File: config.mk
export PLATFORM = ihp-sg13g2
export DESIGN_NAME = card_dealer
export DESIGN_NICKNAME = d
export VERILOG_FILES = /design/src/rtl/card_dealer.sv
export SDC_FILE = /design/constraint.sdc
export NUM_CORES = 1
export LEC_CHECK = 0
export BUFFER_PORTS_ARGS = -buffer_cell sg13g2_buf_4
export CAP_MARGIN = 10
export CORE_MARGIN = 20
export CORE_UTILIZATION = 45
export DETAILED_ROUTE_END_ITERATION = 7
export MAX_ROUTING_LAYER = Metal4
export PLACE_DENSITY = 0.75
export REMOVE_ABC_BUFFERS = 1
export SYNTH_ARGS = -nofsm -noshare
export SYNTH_HDL_FRONTEND = slang
export SYNTH_SLANG_ARGS = --single-unit
File: constraint.sdc
create_clock -name clk -period 2.25 [get_ports clk]
set_input_delay 0.225 -clock clk [delete_from_list [all_inputs] [get_ports clk]]
set_output_delay 0.225 -clock clk [all_outputs]
set_load 0.02 [all_outputs]
File: src/rtl/card_dealer.sv
// rtl/card_dealer.sv - shared card shoe with LFSR draw and round-robin grant arbitration
// Optional feature macro: DEALER_AUTO_SHUFFLE_EN (restock automatically on an empty-shoe request)
module card_dealer #(
  parameter int          NUM_DECKS = 1,
  parameter logic [15:0] LFSR_SEED = 16'hACE1
) (
  input  logic       clk,
  input  logic       rst,
  input  logic       shuffle,
  input  logic       req_player,
  input  logic       req_machine,
  output logic       grant_player,
  output logic       grant_machine,
  output logic       card_valid,
  output logic [4:0] card,
  output logic [3:0] card_rank,
  output logic [8:0] cards_left,
  output logic       deck_empty,
  output logic       busy
);

  localparam logic [4:0] RANK_FULL = 5'(4 * NUM_DECKS);
  localparam logic [8:0] SHOE_FULL = 9'(52 * NUM_DECKS);

  typedef enum logic [1:0] {IDLE, SEARCH, DEAL, RESTOCK} state_t;

  state_t      state;
  logic [15:0] lfsr;
  logic [4:0]  count [13];
  logic [3:0]  rank_idx;    // probe index in SEARCH/DEAL, refill index in RESTOCK
  logic        winner;      // 1 = machine owns the draw in flight
  logic        last_grant;  // 1 = machine was granted most recently

  logic       any_req;
  logic       pick;
  logic [3:0] start_rank;

  assign any_req    = req_player | req_machine;
  // Both requesting: favour whoever was not served last
  assign pick       = (req_player & req_machine) ? ~last_grant : req_machine;
  // Fold 13..15 onto 0..2 so every LFSR nibble names a rank
  assign start_rank = (lfsr[3:0] > 4'd12) ? (lfsr[3:0] - 4'd13) : lfsr[3:0];
  assign deck_empty = (cards_left == 9'd0);

  // Free-running Galois LFSR, x^16+x^14+x^13+x^11+1
  always_ff @(posedge clk or negedge rst) begin
    if (!rst) begin
      lfsr <= LFSR_SEED;
    end else begin
      lfsr <= {1'b0, lfsr[15:1]} ^ (lfsr[0] ? 16'hB400 : 16'h0000);
    end
  end

  // Dealer FSM: arbitration, rank search, deal bookkeeping and restock
  always_ff @(posedge clk or negedge rst) begin
    if (!rst) begin
      state         <= IDLE;
      rank_idx      <= 4'd0;
      winner        <= 1'b0;
      last_grant    <= 1'b1;
      cards_left    <= SHOE_FULL;
      grant_player  <= 1'b0;
      grant_machine <= 1'b0;
      card_valid    <= 1'b0;
      card          <= 5'd0;
      card_rank     <= 4'd0;
      busy          <= 1'b0;
      for (int i = 0; i < 13; i++) count[i] <= RANK_FULL;
    end else begin
      grant_player  <= 1'b0;
      grant_machine <= 1'b0;
      card_valid    <= 1'b0;
      case (state)
        IDLE: begin
          if (shuffle) begin
            state    <= RESTOCK;
            rank_idx <= 4'd0;
            busy     <= 1'b1;
          end else if (any_req && !deck_empty) begin
            winner   <= pick;
            rank_idx <= start_rank;
            state    <= SEARCH;
            busy     <= 1'b1;
          end
`ifdef DEALER_AUTO_SHUFFLE_EN
          else if (any_req) begin
            state    <= RESTOCK;
            rank_idx <= 4'd0;
            busy     <= 1'b1;
          end
`endif
        end
        SEARCH: begin
          if (count[rank_idx] != 5'd0) begin
            state         <= DEAL;
            grant_player  <= ~winner;
            grant_machine <= winner;
            card_valid    <= 1'b1;
            last_grant    <= winner;
            card_rank     <= rank_idx + 4'd1;
            card          <= (rank_idx >= 4'd9) ? 5'd10 : ({1'b0, rank_idx} + 5'd1);
          end else begin
            rank_idx <= (rank_idx == 4'd12) ? 4'd0 : (rank_idx + 4'd1);
          end
        end
        DEAL: begin
          count[rank_idx] <= count[rank_idx] - 5'd1;
          cards_left      <= cards_left - 9'd1;
          state           <= IDLE;
          busy            <= 1'b0;
        end
        RESTOCK: begin
          count[rank_idx] <= RANK_FULL;
          if (rank_idx == 4'd12) begin
            cards_left <= SHOE_FULL;
            state      <= IDLE;
            busy       <= 1'b0;
          end else begin
            rank_idx <= rank_idx + 4'd1;
          end
        end
        default: begin
          state <= IDLE;
          busy  <= 1'b0;
        end
      endcase
    end
  end

endmodule

[After elaboration in Yosys (flattened, before gate mapping)]
Cells that the tools add are included.
Storage, ports and cells
  bits of input ports: 5
  word-level logic and storage cells: 102
  memories kept: 0
  flip-flop bits (word level): 111
  bits in writable memories: 0
  ROM bits: 0
  bits in latches: 0
Cells by class
  multiply operators: 0
  muxes and demuxes: 34
  add/sub/neg operators: 5
  bitwise gates (word level): 10
  shift-type cells: 0
  $lt $le $gt $ge: 4
  divide/modulo/power cells: 0
  eq/ne operators: 9
  reductions and logical operators: 15
Operator list (number)
  one-hot mux 65 bit (2 select lines): 1
  bitwise mux 65 bit: 1
  AND 52 bit: 1
  inverter 52 bit: 1
  2-to-1 mux 4 bit: 6
  binary-select mux 5 bit (select 4 bit): 1
  demux 5 bit (select 4 bit): 1
  2-to-1 mux 5 bit: 4
  one-hot mux 9 bit (2 select lines): 1
  2-to-1 mux 16 bit: 1
  bitwise XOR 15 x 16 -> 16 bit: 1
  bitwise OR 13 bit: 1
  one-hot mux 4 bit (3 select lines): 1
  2-to-1 mux 1 bit: 10
  logical NOT 9 bit: 1
  2-to-1 mux 9 bit: 1
  AND reduction 3 bit: 3
  subtractor 9 x 1 -> 9 bit, second input constant: 1
  2-to-1 mux 2 bit: 4
  inequality test 2 bit, second input constant: 4
  one-hot mux 2 bit (4 select lines): 1
  nonzero test 3 bit: 2
  adder 4 x 1 -> 5 bit, second input constant: 1
  greater-or-equal comparator 5 bit, second input constant: 1
  other kinds (22): 27

[Depth between registers and ports, before layout]
  depth in word-level cells: 8
  mapped depth: 12

[Worst setup path before layout]
Ideal clock, no wire load.
  path type: reg2reg
  start point: register rank_idx[3]
  end point: register card[0]
  cell stages (with the launch flop): 11
  buffers on the path: 3
  setup slack: 0.488 ns
  setup time: 0.122 ns
  arrival: 1.640 ns
  required time: 2.128 ns
  cell sequence: dfrbpq_1 buf_16 buf_16 mux2_1 mux4_1 a221oi_1 nand3_1 or3_1 nand2_2 buf_8 mux2_1
On the way
  longest elaborated chain between the ends: 6
  elaborated cells between the ends (all ways): 8
Ends and longest elaborated chain
  start: declaration: line 30  | logic [3:0] rank_idx;
  start signal: assignment: line 81  | rank_idx <= start_rank;
  start signal: assignment: line 103  | rank_idx <= (rank_idx == 4'd12) ? 4'd0 : (rank_idx + 4'd1);
  start signal: assignment: line 119  | rank_idx <= rank_idx + 4'd1;
  inverter 4 -> 5 bit (not written as such): line 94  | if (count[rank_idx] != 5'd0) begin
  binary-select mux 5 bit (select 4 bit): line 94
  2-to-1 mux 5 bit (not written as such) (2 in series): line 94
  nonzero test 5 bit: line 94
  AND reduction 2 bit (no line)
  end signal: assignment: line 101  | card <= (rank_idx >= 4'd9) ? 5'd10 : ({1'b0, rank_idx} + 5'd1);
  end: declaration: line 15  | output logic [4:0] card,
Parallel ways exist; a longest one is shown, timed or not. The select of a mux whose other input is x is not followed.
A chain may end at the register's enable or synchronous reset.

[Worst setup path after layout]
  start point: register rank_idx[3]
  end point: register count[19] in the netlist's numbering
On the way
  longest elaborated chain between the ends: 8
  elaborated cells between the ends (all ways): 14
Ends and longest elaborated chain
  inverter 4 -> 5 bit (not written as such) *: line 107, 113
  parallel branches: the longest is 6 deep, another holds subtractor 5 x 1 -> 5 bit
  one-hot mux 65 bit (2 select lines) *: line 73  | case (state)
  end signal: indexed assignment: line 107  | count[rank_idx] <= count[rank_idx] - 5'd1;
  end: declaration: line 29  | logic [4:0] count [13];
Mark *: on every way between the ends. The select of a mux whose other input is x is not followed.

==> results.py <==
metrics = {
    "die": {
        "die_w_microns": 186,
        "ios": 28,
        "core_sq_mm": 0.0203,
        "start_util_pct": 47.0,
        "rows": 37,
        "dieHeight_microns": 186,
        "die_area_sq_mm": 0.0345,
        "n_tap_cell": 0,
    },
    "logic_synthesis": {
        "synth_comb_area_leader": "multiplexers",
        "synth_flop_cell": "dfrbpq_1",
        "synth_xor_area_share_pct": 1.22,
        "synth_area_leaders": "dfrbpq_1, mux2_1, mux4_1",
        "synthCells": 445,
        "ys_seq_area_share_pct": 56.4,
        "synth_area_sq_mm": 0.00956,
        "yosys.area_share.simple_pct": 9.74,
        "synth-seq-cells": 110,
        "synth_compound_area_share_pct": 6.41,
        "post_synth.cell_area_avg_sq_um": 21.5,
        "synth_common_cells": "dfrbpq_1, mux2_1, nor2_1",
        "synth_top_area_share_pct": 56.4,
        "synth_top_area_cell": "dfrbpq_1",
        "ys.warnings.count": 1,
        "synth_cell_type_count": 35,
        "synthMuxAreaShare_pct": 20.8,
        "yosysMostFrequentCell": "dfrbpq_1",
    },
    "routing": {
        "drt_iter0_markers": 256,
        "viasPerCell": 6.95,
        "wl_microns": 15600,
        "vias": 3542,
        "drtPass1Iterations": 4,
        "wl_per_cell_microns": 30.7,
        "drcViolationCount": 0,
        "ant_nets": 0,
    },
    "placed_design": {
        "io_buffers": 26,
        "placed_cells": 491,
        "gp_congestion": 0.578,
        "dp_slack_ns": 0.202,
        "dpl_cell_area_sq_mm": 0.00996,
        "dp_hpwl_microns": 11700,
    },
    "critical_path": {
        "worstPathCellList": "buf_1, buf_1, mux4_1, nor2b_1, nor4_1, nand3_1, or3_1, a21oi_2, buf_1, mux2_1",
        "cp-start-kind": "register",
        "cp_num_buf_inv": 3,
        "crit_path_end_kind": "register",
        "cp.required_ns": 2.43,
        "slowest_delay_ns": 0.23,
        "critPathKind": "register to register",
        "arrival_ns": 2.26,
        "crit_fanout": 8,
        "cpMostUsedCell": "buf_1",
        "cpMaxStageDelayCell": "nor4_1",
        "cp_top_family": "simple AND/OR/NAND/NOR gates",
    },
    "clock_tree": {
        "tritoncts": "built",
        "cts_root_buffer": "buf_8",
        "clk_pin_slew_worst_paths_ns": 0.03,
        "h-tree-depth": 4,
        "hold_buffers": 0,
        "cts-buffers-inserted": 17,
        "clockBufferDepth": 2,
        "post_cts_resized": 0,
        "post_cts.repair.setup_buffers": 0,
        "clk_latency_ns": 0.30,
        "clock_sinks": 110,
    },
    "sta": {
        "skew_ns": 0.00777,
        "fin_ws_ns": 0.168,
        "min_period_over_period_pct": 92.5,
        "fmax_ghz": 0.480,
        "setup_tns_ns": 0,
        "slew_viol_final": 0,
        "slew_headroom_pct": 76.9,
        "rsz0062_at_grt": "no",
        "hold_viol": 0,
        "worst_slew_pin_slew_ns": 0.580,
        "setup_viol": 0,
        "hold_ws_ns": 0.102,
        "min_period_ns": 2.08,
        "drv_fanout": 1,
    },
    "power_and_ir_drop": {
        "switchingPower_uw": 2310,
        "p_int_uw": 6040,
        "p_per_area_mw_per_mm2": 780,
        "p_seq_share_pct": 47.3,
        "p_clk_share_pct": 19.2,
        "power_leakage_uw": 0.683,
        "p_comb_share_pct": 33.5,
        "swShare_pct": 27.7,
        "max-vdd-ir-drop_mv": 15.9,
    },
    "finish": {
        "area_growth_pct": 12.1,
        "n_antenna_cell": 0,
        "final_layout_size_suffix_gt1_share_pct": 10.8,
        "final_area_sq_mm": 0.0107,
        "final-instance-count-excl-fill": 510,
        "nets": 515,
    },
    "grt": {
        "grt_pass1_wl_microns": 24800,
        "busiest_layer": "Metal2",
        "grt_max_degree": 17,
        "antenna_found_initial": 0,
        "metal4_usage_pct": 0.0525,
        "grt_remaining_overflow": 0,
        "grt_pass1_vias": 3724,
        "use_metal3_pct": 10.1,
        "grt_usage_pct": 8.87,
        "use_metal2_pct": 16.2,
    },
    "run_status": {
        "status": "complete, but fails checks",
        "violations": "max-fanout violations",
    },
    "flow_run": {
        "max_cap_violations": 0,
    },
    "min_path": {
        "hold_class": "input port to register",
    },
}
==> metal layers <==
| layer | part of all wire, % | up-vias | wire length, microns |
|---|---|---|---|
| Metal1 | - | 1770 | - |
| Metal2 | 52 | 1659 | 8070 |
| Metal3 | 45 | 113 | 7020 |
| Metal4 | 3.5 | 0 | 553 |
| Metal5 | 0 | - | 0 |
==> path summary, 6_finish.rpt <==
check	depth (start not counted)	slack, ns	start	endpoint
worst max-delay path	10	0.17	rank_idx[3]	count[19]
max in group asynchronous	4	1.39	rst	count[63]
worst min-delay path	3	0.10	req_machine	winner
worst min register to register	0	0.19	lfsr[4]	lfsr[3]
min in group asynchronous	2	0.31	rst	count[54]
worst max register to register	10	0.17	rank_idx[3]	count[19]
==> metrics by stage <==
step	total power [uW]	utilization [%]
4_1_cts	8390	52.7
2_1_floorplan	5770	-
6_report	8360	52.7
3_5_place_dp	6750	48.9
3_3_place_gp	6670	48.9
5_1_grt	8740	52.7
==> state kept, by name, summed over array words and instances (netlist names) <==
| name | cells |
|---|---|
| card_rank | 4 |
| winner | 1 |
| lfsr | 16 |
| busy | 1 |
| card_valid | 1 |
| grant_player | 1 |
| last_grant | 1 |
| card | 4 |
| rank_idx | 4 |
| state | 2 |
| cards_left | 9 |
| grant_machine | 1 |
| count | 65 |
==> tightest hold or removal path, cell delays in order <==
cell     delay, ns
buf_4         0.06
nand2_1       0.03
a22oi_1       0.05
==> layout make-up <==
type | instances | area (sq um)
timing repair buffer | 76 | 773
fill | 1056 | 9630
clock inverter | 2 | 10.9
inverter | 24 | 134
multi-input combinational | 280 | 3650
sequential | 110 | 5390
clock buffer | 17 | 749
tie | 1 | 7.26
==> cells by family after synthesis <==
family,Yosys count
other cells,1
xor+xnor,8
flops,110
simple gates,111
buf+inv,54
mux,101
compound gates,60
==> power by group through the flow <==
stage | clock (uW) | sequential (uW) | combinational [uW]
6_report | 1600 | 3960 | 2800
2_1_floorplan | 0 | 4050 | 1720
4_1_cts | 1630 | 3960 | 2800
3_3_place_gp | 0 | 3970 | 2710
5_1_grt | 1690 | 4020 | 3030
3_5_place_dp | 0 | 3980 | 2770
==> placed cells by master (no fill, tap or decap), drive strengths merged <==
cell type / count
nand4: 2
nor2: 32
mux4: 8
and4: 1
nand2: 30
and2: 4
a21o: 6
nand3b: 1
xnor2: 2
nor3: 16
a22oi: 11
a21oi: 15
dfrbpq: 110
o21ai: 25
nand3: 8
tielo: 1
xor2: 6
or2: 2
or3: 1
inv: 26
nand2b: 4
buf: 93
nor2b: 9
a221oi: 3
nor4: 1
mux2: 93
No activity file was read; power rests on OpenSTA's default activity.
